<file path="src/rtl/csr_bridge.sv">
// Byte-command CSR bus initiator; 4 cycles from last command byte to first response byte when granted at once.
// Stalls rx while a command is in flight; tx bytes are held until accepted. Optional idle timeout: CSR_BRIDGE_TIMEOUT_EN.
module csr_bridge #(
    parameter int TIMEOUT_CYCLES = 5_000_000
) (
    input  logic        clk,
    input  logic        rst,
    input  logic [7:0]  rx_data,
    input  logic        rx_valid,
    output logic        rx_ready,
    output logic [7:0]  tx_data,
    output logic        tx_valid,
    input  logic        tx_ready,
    output logic        bus_req,
    input  logic        bus_gnt,
    output logic        csr_read,
    output logic [2:0]  csr_modify,
    output logic [31:0] csr_wdata,
    output logic [11:0] csr_addr,
    input  logic [31:0] csr_rdata,
    input  logic        csr_valid
);
    typedef enum logic [2:0] {
        S_IDLE, S_ADDR, S_DATA, S_REQ, S_ACCESS, S_SAMPLE, S_RESP
    } state_t;

    localparam logic [7:0] ACK = 8'h06;
    localparam logic [7:0] NAK = 8'h15;

    state_t      state;
    logic [1:0]  op;
    logic [11:0] addr_q;
    logic [31:0] data_q;
    logic [1:0]  cnt;
    logic [31:0] old_val;
    logic [2:0]  resp_left;
    logic        opc_ok;
    logic [1:0]  opc_code;
    logic        tmo_hit;

    wire rx_fire = rx_valid & rx_ready;

    always_comb begin
        opc_ok   = 1'b1;
        opc_code = 2'd0;
        case (rx_data)
            8'h52:   opc_code = 2'd0;
            8'h57:   opc_code = 2'd1;
            8'h53:   opc_code = 2'd2;
            8'h43:   opc_code = 2'd3;
            default: opc_ok   = 1'b0;
        endcase
    end

`ifdef CSR_BRIDGE_TIMEOUT_EN
    localparam int TW = (TIMEOUT_CYCLES > 1) ? $clog2(TIMEOUT_CYCLES) : 1;
    logic [TW-1:0] tmo_cnt;
    wire in_cmd = (state == S_ADDR) || (state == S_DATA);

    // An accepted byte always wins over an expiry in the same cycle.
    assign tmo_hit = in_cmd && !rx_fire && (tmo_cnt == TW'(TIMEOUT_CYCLES - 1));

    always_ff @(posedge clk or posedge rst) begin
        if (rst)
            tmo_cnt <= '0;
        else if (in_cmd && !rx_fire && !tmo_hit)
            tmo_cnt <= tmo_cnt + 1'b1;
        else
            tmo_cnt <= '0;
    end
`else
    localparam int unused_timeout = TIMEOUT_CYCLES;
    assign tmo_hit = 1'b0;
`endif

    always_ff @(posedge clk or posedge rst) begin
        if (rst) begin
            state      <= S_IDLE;
            op         <= 2'd0;
            addr_q     <= '0;
            data_q     <= '0;
            cnt        <= '0;
            old_val    <= '0;
            resp_left  <= '0;
            rx_ready   <= 1'b1;
            tx_valid   <= 1'b0;
            tx_data    <= '0;
            bus_req    <= 1'b0;
            csr_read   <= 1'b0;
            csr_modify <= '0;
            csr_wdata  <= '0;
            csr_addr   <= '0;
        end else begin
            case (state)
                S_IDLE: if (rx_fire) begin
                    cnt <= '0;
                    if (opc_ok) begin
                        op    <= opc_code;
                        state <= S_ADDR;
                    end else begin
                        state     <= S_RESP;
                        rx_ready  <= 1'b0;
                        tx_valid  <= 1'b1;
                        tx_data   <= NAK;
                        resp_left <= '0;
                    end
                end
                S_ADDR: if (tmo_hit) begin
                    state <= S_IDLE;
                end else if (rx_fire) begin
                    // Upper nibble of the first address byte falls off the top.
                    addr_q <= {addr_q[3:0], rx_data};
                    cnt    <= cnt + 2'd1;
                    if (cnt == 2'd1) begin
                        cnt <= '0;
                        if (op == 2'd0) begin
                            state    <= S_REQ;
                            rx_ready <= 1'b0;
                            bus_req  <= 1'b1;
                        end else begin
                            state <= S_DATA;
                        end
                    end
                end
                S_DATA: if (tmo_hit) begin
                    state <= S_IDLE;
                end else if (rx_fire) begin
                    data_q <= {data_q[23:0], rx_data};
                    cnt    <= cnt + 2'd1;
                    if (cnt == 2'd3) begin
                        state    <= S_REQ;
                        rx_ready <= 1'b0;
                        bus_req  <= 1'b1;
                    end
                end
                S_REQ: if (bus_gnt) begin
                    state      <= S_ACCESS;
                    csr_read   <= 1'b1;
                    csr_modify <= {1'b0, op};
                    csr_addr   <= addr_q;
                    csr_wdata  <= data_q;
                end
                S_ACCESS: begin
                    state      <= S_SAMPLE;
                    csr_read   <= 1'b0;
                    csr_modify <= '0;
                end
                S_SAMPLE: begin
                    state    <= S_RESP;
                    bus_req  <= 1'b0;
                    tx_valid <= 1'b1;
                    old_val  <= csr_rdata;
                    if (csr_valid) begin
                        tx_data   <= ACK;
                        resp_left <= 3'd4;
                    end else begin
                        tx_data   <= NAK;
                        resp_left <= 3'd0;
                    end
                end
                S_RESP: if (tx_valid && tx_ready) begin
                    if (resp_left != 3'd0) begin
                        tx_data   <= old_val[31:24];
                        old_val   <= {old_val[23:0], 8'h00};
                        resp_left <= resp_left - 3'd1;
                    end else begin
                        tx_valid <= 1'b0;
                        rx_ready <= 1'b1;
                        state    <= S_IDLE;
                    end
                end
                default: state <= S_IDLE;
            endcase
        end
    end
endmodule
</file>
<file path="config.mk">
export PLATFORM = asap7
export DESIGN_NAME = csr_bridge
export DESIGN_NICKNAME = d
export VERILOG_FILES = /design/src/rtl/csr_bridge.sv
export SDC_FILE = /design/constraint.sdc
export NUM_CORES = 1
export LEC_CHECK = 0
export BUFFER_PORTS_ARGS = -buffer_cell BUFx2_ASAP7_75t_R
export CORE_ASPECT_RATIO = 0.8
export CORE_MARGIN = 1
export CORE_UTILIZATION = 44
export CORNER = TC
export CTS_BUF_LIST = BUFx16f_ASAP7_75t_R
export DETAILED_ROUTE_END_ITERATION = 10
export PLACE_DENSITY = 0.65
export SLEW_MARGIN = 30
export SYNTH_ARGS = -nofsm -noshare
export SYNTH_HDL_FRONTEND = slang
export SYNTH_SLANG_ARGS = --single-unit
</file>
<file path="constraint.sdc">
# times in ps, capacitances in fF
create_clock -name clk -period 1240 [get_ports clk]
set_input_delay 124 -clock clk [delete_from_list [all_inputs] [get_ports clk]]
set_output_delay 124 -clock clk [all_outputs]
set_load 5 [all_outputs]
</file>
[Word level (Yosys, flattened, before mapping)]
Index checks and enable logic that the tools add are counted.
Word-level totals
  register bits: 145
  input bits: 46
  logic and storage cells: 122
  output and inout bits: 59
Operators by class
  add/subtract/negate cells: 2
  mux-type cells: 58
  bitwise logic cells: 1
  equal/unequal tests: 23
  reduce and logical (&&, ||, !) cells: 23
Operators by type and width (count)
  $mux W32: 2
  $pmux W32 S2: 1
  $mux W3: 15
  $eq A8 B7 Y1 const B: 4
  $mux W8: 4
  $pmux W8 S3: 1
  $ne A2 B2 Y1 const B: 11
  $mux W1: 21
  $pmux W3 S7: 1
  $pmux W2 S3: 2
  $reduce_bool A3 Y1: 4
  $reduce_and A10 Y1: 1
  $reduce_and A5 Y1: 2
  $eq A3 B3 Y1 const B: 3
  $pmux W3 S3: 1
  $mux W2: 4
  $reduce_and A2 Y1: 4
  $reduce_and A8 Y1: 1
  $eq A3 B2 Y1 const B: 2
  $pmux W1 S3: 2
  $pmux W3 S2: 1
  $reduce_and A3 Y1: 2
  $reduce_and A6 Y1: 1
  $mux W5: 1
  other kinds (15): 16

[Longest topological paths before layout]
Gate-level depths: netlist (run 1).
  depth in word-level cells: 6
  mapped depth: 9
  depth with buffers taken out: 6

[Worst setup path before layout (run 1)]
No wires, ideal clock.
  kind: reg-to-reg
  start point: reg state[0]
  end point: reg old_val[31]
  arrival: 279.0 ps
  cell stages (with the launch flop): 9
  clock period less this slack: 303.2 ps
  required time: 1215.9 ps
  path buffers: 3
  library setup time: 24.1 ps
  setup slack: 936.8 ps
  cell sequence: DFFASRHQNx1 -> INVx3 -> OR3x1 -> BUFx3 -> OR4x1 -> BUFx6f -> AND2x4 -> BUFx3 -> AOI21x1
On the way
  longest elaborated chain between the ends: 3
  elaborated cells on any way between the ends: 7
  those cells by class: eq/ne: 4; mux: 1; reduce/logical: 2
Ends and longest elaborated chain
  start, declared: RTL line 30  | state_t state;
  start signal, assigned: RTL line 78  | state <= S_IDLE;
  start signal, assigned: RTL line 99  | state <= S_ADDR;
  start signal, assigned: RTL line 101  | state <= S_RESP;
  $eq A3 B3 Y1: RTL line 94  | case (state)
  $ne A2 B2 Y1 (no source line) or $reduce_bool A2 Y1 (tied branches)
  $reduce_and A3 Y1 (no source line)
  end signal, assigned: RTL line 152  | old_val <= csr_rdata;
  end signal, assigned: RTL line 164  | old_val <= {old_val[23:0], 8'h00};
  end, declared: RTL line 35  | logic [31:0] old_val;
Parallel ways exist; a longest one is shown, timed or not.
A chain may end at the register's enable or synchronous reset.

[Worst setup path after layout (run 1)]
  start point: reg state[0]
  end point: reg old_val[10]
The elaborated chain is that of the path after synthesis.

==> results of run 1 <==
[cell usage after synthesis, types with 4 or more instances]
library cell and count:
AO22x2 6, OR4x1 4, OAI21x1 4, DFFASRHQNx1 144
INVx1 91, AND3x1 37, AO221x1 4, AO21x1 12
BUFx2 33, OA211x2 25, OA21x2 75, NAND2x1 99
AND2x2 4, OAI22x1 8, NOR2x1 7, AOI21x1 50
[sequential cells by signal, summed over array words and instances (netlist names)]
signal and flops:
tx_data 8, addr_q 12, csr_addr 12, bus_req 1
state 3, csr_wdata 32, old_val 32, cnt 2
rx_ready 1, resp_left 3, op 2, csr_modify 2
csr_read 1, tx_valid 1, data_q 32
[cell usage in the layout, fill, tap and decap left out, types with 2 or more instances in the layout]
cell / count
DFFASRHQNx1: 144
TIEHIx1: 144
BUFx2: 103
NAND2x1: 99
INVx1: 90
OA21x2: 75
AOI21x1: 50
AND3x1: 37
OA211x2: 25
BUFx16f: 18
AO21x1: 12
OAI22x1: 8
NOR2x1: 7
AO22x2: 6
INVx5: 6
BUFx3: 5
AND2x2: 4
INVx3: 4
OR4x1: 4
OAI21x1: 4
AO221x1: 4
AND5x1: 3
MAJx2: 3
OR3x1: 3
AND4x1: 3
AO22x1: 3
INVx4: 3
OR2x2: 2
CKINVDCx5p33: 2
INVx2: 2
BUFx6f: 2
[layer usage]
metal	vias to the layer above	wire (um)	global-route usage, %
M2	3732	751	19.89
M4	74	163	2.984
M5	0	55	1.921
M6	0	0	0
M3	371	917	15.05
M1	2438	-	-
M7	-	0	0
[worst register-to-register path, stage delays in order, from the launching register on]
cell and delay, ps:
DFFASRHQNx1 109, INVx3 35, OR3x1 23, BUFx3 73, OR4x1 88, NAND2x2 53
OA211x2 62, AOI21x1 14
[final timing paths]
path	from	to
hold reg to reg	tx_data[4]	tx_data[4]
hold / removal	tx_data[4]	tx_data[4]
max in group asynchronous	rst	csr_wdata[7]
setup / recovery	state[0]	old_val[10]
setup reg to reg	state[0]	old_val[10]
min in group asynchronous	rst	old_val[29]
[cells by family (layout without fill, tap and decap cells)]
kind of cell	Yosys count	after routing	share of synthesized area (%)
flops	144	144	55.09
xor+xnor	2	2	0.3237
buf+inv	132	236	7.343
fa+ha+maj	3	3	0.3973
simple gates	166	166	15.07
compound gates	191	191	21.69
other cells	2	145	0.08829
[stage by stage]
| step | cell area (sq um) | worst slack, ps | power (mW) | cells |
|---|---|---|---|---|
| 2_1_floorplan | 105.3 | 568.2 | 0.5187 | 783 |
| 3_3_place_gp | 113.0 | 786.4 | 0.5611 | 949 |
| 3_5_place_dp | 113.7 | 772.2 | 0.5659 | 951 |
| 4_1_cts | 120.9 | 768.1 | 0.7321 | 983 |
| 5_1_grt | 121.2 | 735.3 | 0.7538 | 985 |
| 6_report | 121.2 | 754.2 | 0.7293 | 985 |
[area by class of cell]
type / count / area share [%]
Clock inverter: 15 / 1.455
Clock buffer: 17 / 4.498
Timing Repair Buffer: 112 / 7.420
Tap cell: 98 / 2.357
Sequential cell: 144 / 45.03
Multi-Input combinational cell: 362 / 30.63
Inverter: 92 / 3.379
Tie cell: 145 / 5.231
[where the power goes]
part | switching, mW | internal [mW]
sequential | 0.0499 | 0.231
combinational | 0.161 | 0.120
clock | 0.0672 | 0.0995
==> flow_summary.json, run 1 <==
{
  "status": "finished clean",
  "grt_pass1_vias": 6064,
  "antennaDiodeCount": 0,
  "grt_pass1_wl_um": 3048,
  "cp.required_ps": 1274,
  "yosysSeqAreaShare_pct": 55.09,
  "yosys-top-cells-area": "DFFASRHQNx1 (55%), NAND2x1 (8.7%), OA21x2 (7.7%), AOI21x1 (5.9%), INVx1 (4.0%)",
  "fillers": 1138,
  "crit_path_start_kind": "flip-flop",
  "max_freq_mhz": 2058,
  "r2r_slack_ps": 754,
  "synthArstFlopShare_pct": 100.0,
  "path_max_fanout": 53,
  "vias_per_cell": 6.716,
  "max_stage_delay_ps": 109,
  "mappedNetlistArea_sq_um": 99.09,
  "ir_worst_vdd_mv": 2.078,
  "gp_congestion": 0.5581,
  "cts_sinks": 144,
  "clk_root_buffer_cell": "BUFx16f",
  "fin_crit_ps": 485.8,
  "portBuffers": 103,
  "drv_cap": 0,
  "fin_tns_setup_ps": 0,
  "multi_input_area_sq_um": 37.14,
  "dr_total_vias": 6615,
  "drt_iter0_drc": 147,
  "worstSetupEndpointType": "flip-flop",
  "utilization_pct": 54.74,
  "die_w_um": 18.78,
  "h-tree-depth": 4,
  "ys_types": 38,
  "cts_resized": 0,
  "cts_tree": "done",
  "yosysWarnings": 1,
  "cts_buffers": 17,
  "regArea_sq_um": 54.59,
  "clockBufferDepth": 2,
  "num_io_pins": 105,
  "hold_path_depth": 1,
  "worst_pin_slew_ps": 183.8,
  "slew_viol_final": 0,
  "post-dp-hpwl_um": 1350,
  "fin_skew_ps": 10.65,
  "avgRoutedWirePerCell_um": 1.917,
  "rows": 49,
  "grt_usage_pct": 8.059,
  "syn-instance-count": 640,
  "hold_violations": 0,
  "drive_gt1_share_pct": 30.10,
  "start_util_pct": 44.74,
  "worst-setup-path-type": "reg2reg",
  "post-cts-setup-buffers": 0,
  "wirelength_um": 1888,
  "coreArea_sq_um": 221.5,
  "setup_viol": 0,
  "die_h_um": 15.42,
  "dr.pass1.iters": 4,
  "path_clk_slew_ps": 13,
  "power.density_mw_per_mm2": 6015,
  "p_leak_nw": 87.09,
  "nets": 920,
  "cp_slowest_cell": "DFFASRHQNx1",
  "path_cells": "INVx3, OR3x1, BUFx3, OR4x1, NAND2x2, OA211x2, AOI21x1",
  "synth_largest_area_cell": "DFFASRHQNx1",
  "worstPathArrival_ps": 520,
  "synth_top_cell_area_share_pct": 55.09,
  "r2r_cells": 7,
  "ys_ff_latch": 144,
  "die-area_sq_um": 289.6,
  "path_depth": 7,
  "holdWs_ps": 56.83,
  "synth.avg_cell_area_sq_um": 0.1548,
  "ant_nets": 0,
  "rsz0062_at_grt": "false",
  "drc_errors": 0,
  "synthFlopType": "DFFASRHQNx1",
  "clk_latency_ps": 63,
  "cts_hold_buf": 0,
  "hold_class": "reg2reg",
  "synthToLayoutAreaGrowth_pct": 22.35,
  "relSlewSlack_pct": 42.56,
  "grt_max_degree": 59,
  "overflow": 0,
  "period_share_pct": 39.18,
  "critPathBufInv": 2,
  "path_delay_family": "simple AND/OR/NAND/NOR gates"
}
No activity file was read; power rests on OpenSTA's default activity.
==> inputs of run 2 (changes only) <==
clock period = 500 ps   (was 1240 ps; I/O delays follow)
==> flow_summary.json, run 2 (same netlist as run 1, synthesis figures left out) <==
{
  "status": "finished clean",
  "path_clk_slew_ps": 12,
  "hold_violations": 0,
  "drv_cap": 0,
  "r2r_start": "state[2]",
  "cts_sinks": 144,
  "multi_input_area_sq_um": 37.14,
  "drt_iter0_drc": 239,
  "drive_gt1_share_pct": 29.76,
  "setup_viol": 0,
  "r2r_cells": 5,
  "finalNonFillerCells": 985,
  "fin_skew_ps": 7.498,
  "coreArea_sq_um": 221.5,
  "cts_resized": 0,
  "worstPathArrival_ps": 454,
  "postLayoutCellArea_sq_um": 119.9,
  "post-cts-setup-buffers": 0,
  "endpoint": "old_val[4]",
  "wirelength_um": 1942,
  "p_total_mw": 1.794,
  "h-tree-depth": 4,
  "dr_total_vias": 6713,
  "grt_pass1_wl_um": 3121,
  "nets": 920,
  "p_leak_nw": 85.60,
  "most-common-layout-cells": "DFFASRHQNx1 (144), TIEHIx1 (144), BUFx2 (103)",
  "grt_usage_pct": 8.346,
  "finalWorstSetupSlack_ps": 97.62,
  "fin_tns_setup_ps": 0,
  "worst-setup-path-type": "reg2reg",
  "pre_cts_ws_ps": 112.4,
  "overflow": 0,
  "vias_per_cell": 6.815,
  "grt_max_degree": 74,
  "cts_tree": "done",
  "antennaDiodeCount": 0,
  "utilization_pct": 54.15,
  "drc_errors": 0,
  "post-dp-hpwl_um": 1364,
  "period_share_pct": 80.48,
  "clk_latency_ps": 62,
  "placed_area_sq_um": 113.2,
  "ant_nets": 0,
  "r2r_slack_ps": 98,
  "worstSetupEndpointType": "flip-flop",
  "crit_path_start_kind": "flip-flop",
  "dp.cells": 951,
  "fillers": 1128,
  "die_h_um": 15.42,
  "cts_buffers": 17,
  "setup.worst_path.start": "state[2]",
  "clk_root_buffer_cell": "BUFx16f",
  "portBuffers": 103,
  "power.density_mw_per_mm2": 14960,
  "holdWs_ps": 10.42,
  "ir_worst_vdd_mv": 4.468,
  "synthToLayoutAreaGrowth_pct": 21.04,
  "path_max_fanout": 32,
  "cts_hold_buf": 0,
  "max_freq_mhz": 2485,
  "avgRoutedWirePerCell_um": 1.972,
  "fin_crit_ps": 402.4,
  "reg_top3": "csr_wdata (32), data_q (32), old_val (32)",
  "dr.pass1.iters": 4,
  "rows": 49,
  "hold_class": "in2reg",
  "clockBufferDepth": 2,
  "timing.rr.end": "old_val[4]",
  "slew_viol_final": 0,
  "die_w_um": 18.78,
  "relSlewSlack_pct": 34.67,
  "num_io_pins": 105,
  "grt_pass1_vias": 6039,
  "regArea_sq_um": 54.59,
  "start_util_pct": 44.74,
  "die-area_sq_um": 289.6,
  "rsz0062_at_grt": "false",
  "worst_pin_slew_ps": 209.1,
  "cp.required_ps": 551,
  "gp_congestion": 0.5421
}
## run 2: cell count changes in the layout (fill, tap and decap cells not counted), moves of 2 or more
cell          change
INVx5             -4
INVx3             +2
CKINVDCx5p33      -2
INVx4             -2
INVx2             +3
INVx1             +3
## run 2: how the worst min path moves through the flow
stage	end	start	slack, ps	cells past startpoint
5_1_grt	old_val[3]	csr_rdata[3]	8	2
2_1_floorplan	tx_data[0]	tx_data[0]	55	1
3_5_place_dp	old_val[15]	old_val[15]	57	1
4_1_cts	old_val[0]	csr_rdata[0]	8	2
6_report	old_val[3]	csr_rdata[3]	10	2
3_3_place_gp	old_val[18]	old_val[18]	57	1
## run 2: cell type report
type | instances | area share, %
multi-input combinational | 362 | 30.96
clock inverter | 15 | 0.8266
sequential | 144 | 45.51
timing repair buffer | 112 | 7.063
tie | 145 | 5.288
clock buffer | 17 | 4.547
tap | 98 | 2.383
inverter | 92 | 3.416
## run 2: layer usage
layer | wire length [um] | share of wire (%) | vias to the layer above | global-route usage (%)
M7 | 0 | 0 | - | 0
M6 | 0 | 0 | 0 | 0
M5 | 70 | 3.6 | 0 | 2.734
M4 | 181 | 9.3 | 91 | 2.806
M3 | 936 | 48 | 413 | 15.37
M2 | 754 | 39 | 3771 | 20.44
M1 | - | - | 2438 | -
## run 2: critical path, cell delays in order, from the launching register on
cell	delay [ps]
DFFASRHQNx1	98
INVx1	58
AND3x1	82
INVx1	38
AND2x4	54
AO22x2	45
## run 2: report_power, final
group          switching, mW  total, mW  internal [mW]
clock network          0.152      0.393          0.241
registers              0.120      0.695          0.574
logic                  0.408      0.706          0.298
total                  0.681       1.79           1.11
==> inputs of run 3 (changes only) <==
ABC_AREA = 1   (was unset)
clock period = 420 ps   (was 500 ps; I/O delays follow)
==> flow_summary.json, run 3 <==
{
  "status": "finished clean",
  "antennaDiodeCount": 0,
  "mappedNetlistArea_sq_um": 107.7,
  "grt_usage_pct": 7.728,
  "r2r_slack_ps": 25,
  "fin_tns_setup_ps": 0,
  "max_freq_mhz": 2529,
  "yosys-top-cells-area": "DFFASRHQNx1 (51%), NOR2x1 (12%), AO21x1 (8.7%), INVx1 (4.2%), NAND2x1 (3.2%)",
  "r2r_cells": 7,
  "worstSetupEndpointType": "flip-flop",
  "relSlewSlack_pct": 18.92,
  "wirelength_um": 1928,
  "fin_skew_ps": 6.113,
  "cts_tree": "done",
  "synth.avg_cell_area_sq_um": 0.1468,
  "finalNonFillerCells": 1095,
  "cts_sinks": 144,
  "clk_latency_ps": 60,
  "drt_iter0_drc": 243,
  "clockBufferDepth": 2,
  "grt_max_degree": 90,
  "post-dp-hpwl_um": 1376,
  "worst_pin_slew_ps": 259.5,
  "die-area_sq_um": 311.8,
  "path_delay_family": "flip-flops",
  "synthArstFlopShare_pct": 100.0,
  "ys_types": 34,
  "dr_total_vias": 6887,
  "fin_crit_ps": 395.5,
  "yosysWarnings": 1,
  "holdWs_ps": 10.16,
  "portBuffers": 103,
  "cts_hold_buf": 8,
  "path_cells": "INVx3, NAND2x2, NOR2x1, NAND2x2, BUFx10, NOR2x1, AO21x1",
  "gp_congestion": 0.5330,
  "clk_root_buffer_cell": "BUFx16f",
  "rsz0062_at_grt": "false",
  "dp.cells": 1055,
  "r2r_start": "state[0]",
  "synthToLayoutAreaGrowth_pct": 20.85,
  "cp.required_ps": 471,
  "critPathBufInv": 2,
  "period_share_pct": 94.16,
  "most-common-layout-cells": "DFFASRHQNx1 (144), TIEHIx1 (144), NOR2x1 (143)",
  "drv_cap": 0,
  "worst-setup-path-type": "reg2reg",
  "hold_violations": 0,
  "ant_nets": 0,
  "post-cts-setup-buffers": 0,
  "ir_worst_vdd_mv": 4.350,
  "p_leak_nw": 106.3,
  "dr.pass1.iters": 3,
  "worstPathArrival_ps": 446,
  "yosysSeqAreaShare_pct": 50.66,
  "path_clk_slew_ps": 13,
  "reg_top3": "csr_wdata (32), data_q (32), old_val (32)",
  "setup_viol": 0,
  "synthFlopType": "DFFASRHQNx1",
  "syn-instance-count": 734,
  "drc_errors": 0,
  "avgRoutedWirePerCell_um": 1.761,
  "cp_slowest_cell": "DFFASRHQNx1",
  "hold_class": "in2async",
  "synth_most_common_cell": "DFFASRHQNx1",
  "ys_ff_latch": 144,
  "p_total_mw": 0.8196,
  "grt_pass1_wl_um": 3144,
  "max_stage_delay_ps": 107,
  "grt_pass1_vias": 6217,
  "slew_viol_final": 0,
  "overflow": 0,
  "nets": 1026,
  "h-tree-depth": 4,
  "coreArea_sq_um": 240.2,
  "rows": 51,
  "cts_buffers": 17,
  "synth_top_cell_area_share_pct": 50.66,
  "synthTopCellsByCount": "DFFASRHQNx1 (144), NOR2x1 (143), AO21x1 (107), INVx1 (103), NAND2x1 (40)",
  "synth_largest_area_cell": "DFFASRHQNx1",
  "path_max_fanout": 89,
  "crit_path_start_kind": "flip-flop",
  "power.density_mw_per_mm2": 6295,
  "num_io_pins": 105,
  "drive_gt1_share_pct": 23.36,
  "cts_resized": 0,
  "die_w_um": 19.50,
  "timing.rr.end": "csr_wdata[20]",
  "start_util_pct": 44.86,
  "vias_per_cell": 6.289,
  "die_h_um": 16.00
}
==> run 3: cell count changes in the layout (fill, tap and decap cells not counted), moves of 25 or more <==
cell | before | now
AND3x1 | 37 | 4
OA211x2 | 25 | 0
NOR2x1 | 7 | 143
AOI21x1 | 50 | 18
NAND2x1 | 99 | 40
AO21x1 | 12 | 107
OA21x2 | 75 | 23
==> run 3: final cells by class <==
class                           count  area (sq um)
Fill cell                        1280         110.0
Sequential cell                   144         54.59
Multi-Input combinational cell    439         44.18
Timing Repair Buffer              120         9.287
Tie cell                          145         6.342
Clock buffer                       17         5.453
Inverter                          113         5.234
Tap cell                          102         2.974
Clock inverter                     15         2.158
==> run 3: power by group <==
part | switching, mW | total (mW) | internal [mW]
Sequential | 0 | 0.275 | 0.275
Combinational | 0.0255 | 0.0362 | 0.0107
Clock | 0.209 | 0.508 | 0.299
Total | 0.235 | 0.820 | 0.585
==> run 3: metrics by stage <==
stage          cell area [sq um]  utilization [%]  setup WS (ps)
3_5_place_dp               122.0            50.80          36.17
4_1_cts                    130.2            54.22          30.95
6_report                   130.2            54.22          24.51
2_1_floorplan              114.0                -          103.1
3_3_place_gp               122.0            50.80          42.58
5_1_grt                    130.2            54.22          19.25
==> run 3: worst reg2reg max path: cells and delay by family (launching register included) <==
family,cells,stage delay [ps]
DFF,1,107
buffers and inverters,2,62
AOI/OAI and AO/OA,1,29
and+or+nand+nor,4,188
==> run 3: kinds of logic after synthesis <==
group / after synthesis / synth area share (%)
flops: 144 / 50.66
buf+inv: 149 / 8.254
xor+xnor: 1 / 0.1488
simple gates: 241 / 22.64
other cells: 2 / 0.08119
compound gates: 197 / 18.21
==> run 3: metal layers <==
layer | wire length (um) | track usage [%] | part of all wire [%]
M2 | 846 | 19.76 | 44
M3 | 874 | 13.68 | 45
M4 | 136 | 2.322 | 7.1
M5 | 71 | 2.579 | 3.7
M6 | 0 | 0 | 0
M7 | 0 | 0 | 0
==> run 3: worst max path at each step <==
stage,cells past startpoint,from,end,slack [ps]
final,7,state[0],csr_wdata[20],25
after detailed placement,6,state[0],resp_left[2],36
after floorplan,1,rst,rx_ready,103
after global routing,6,state[0],tx_data[0],19
after global placement,6,state[0],tx_data[2],43
after CTS,6,state[0],tx_data[2],31
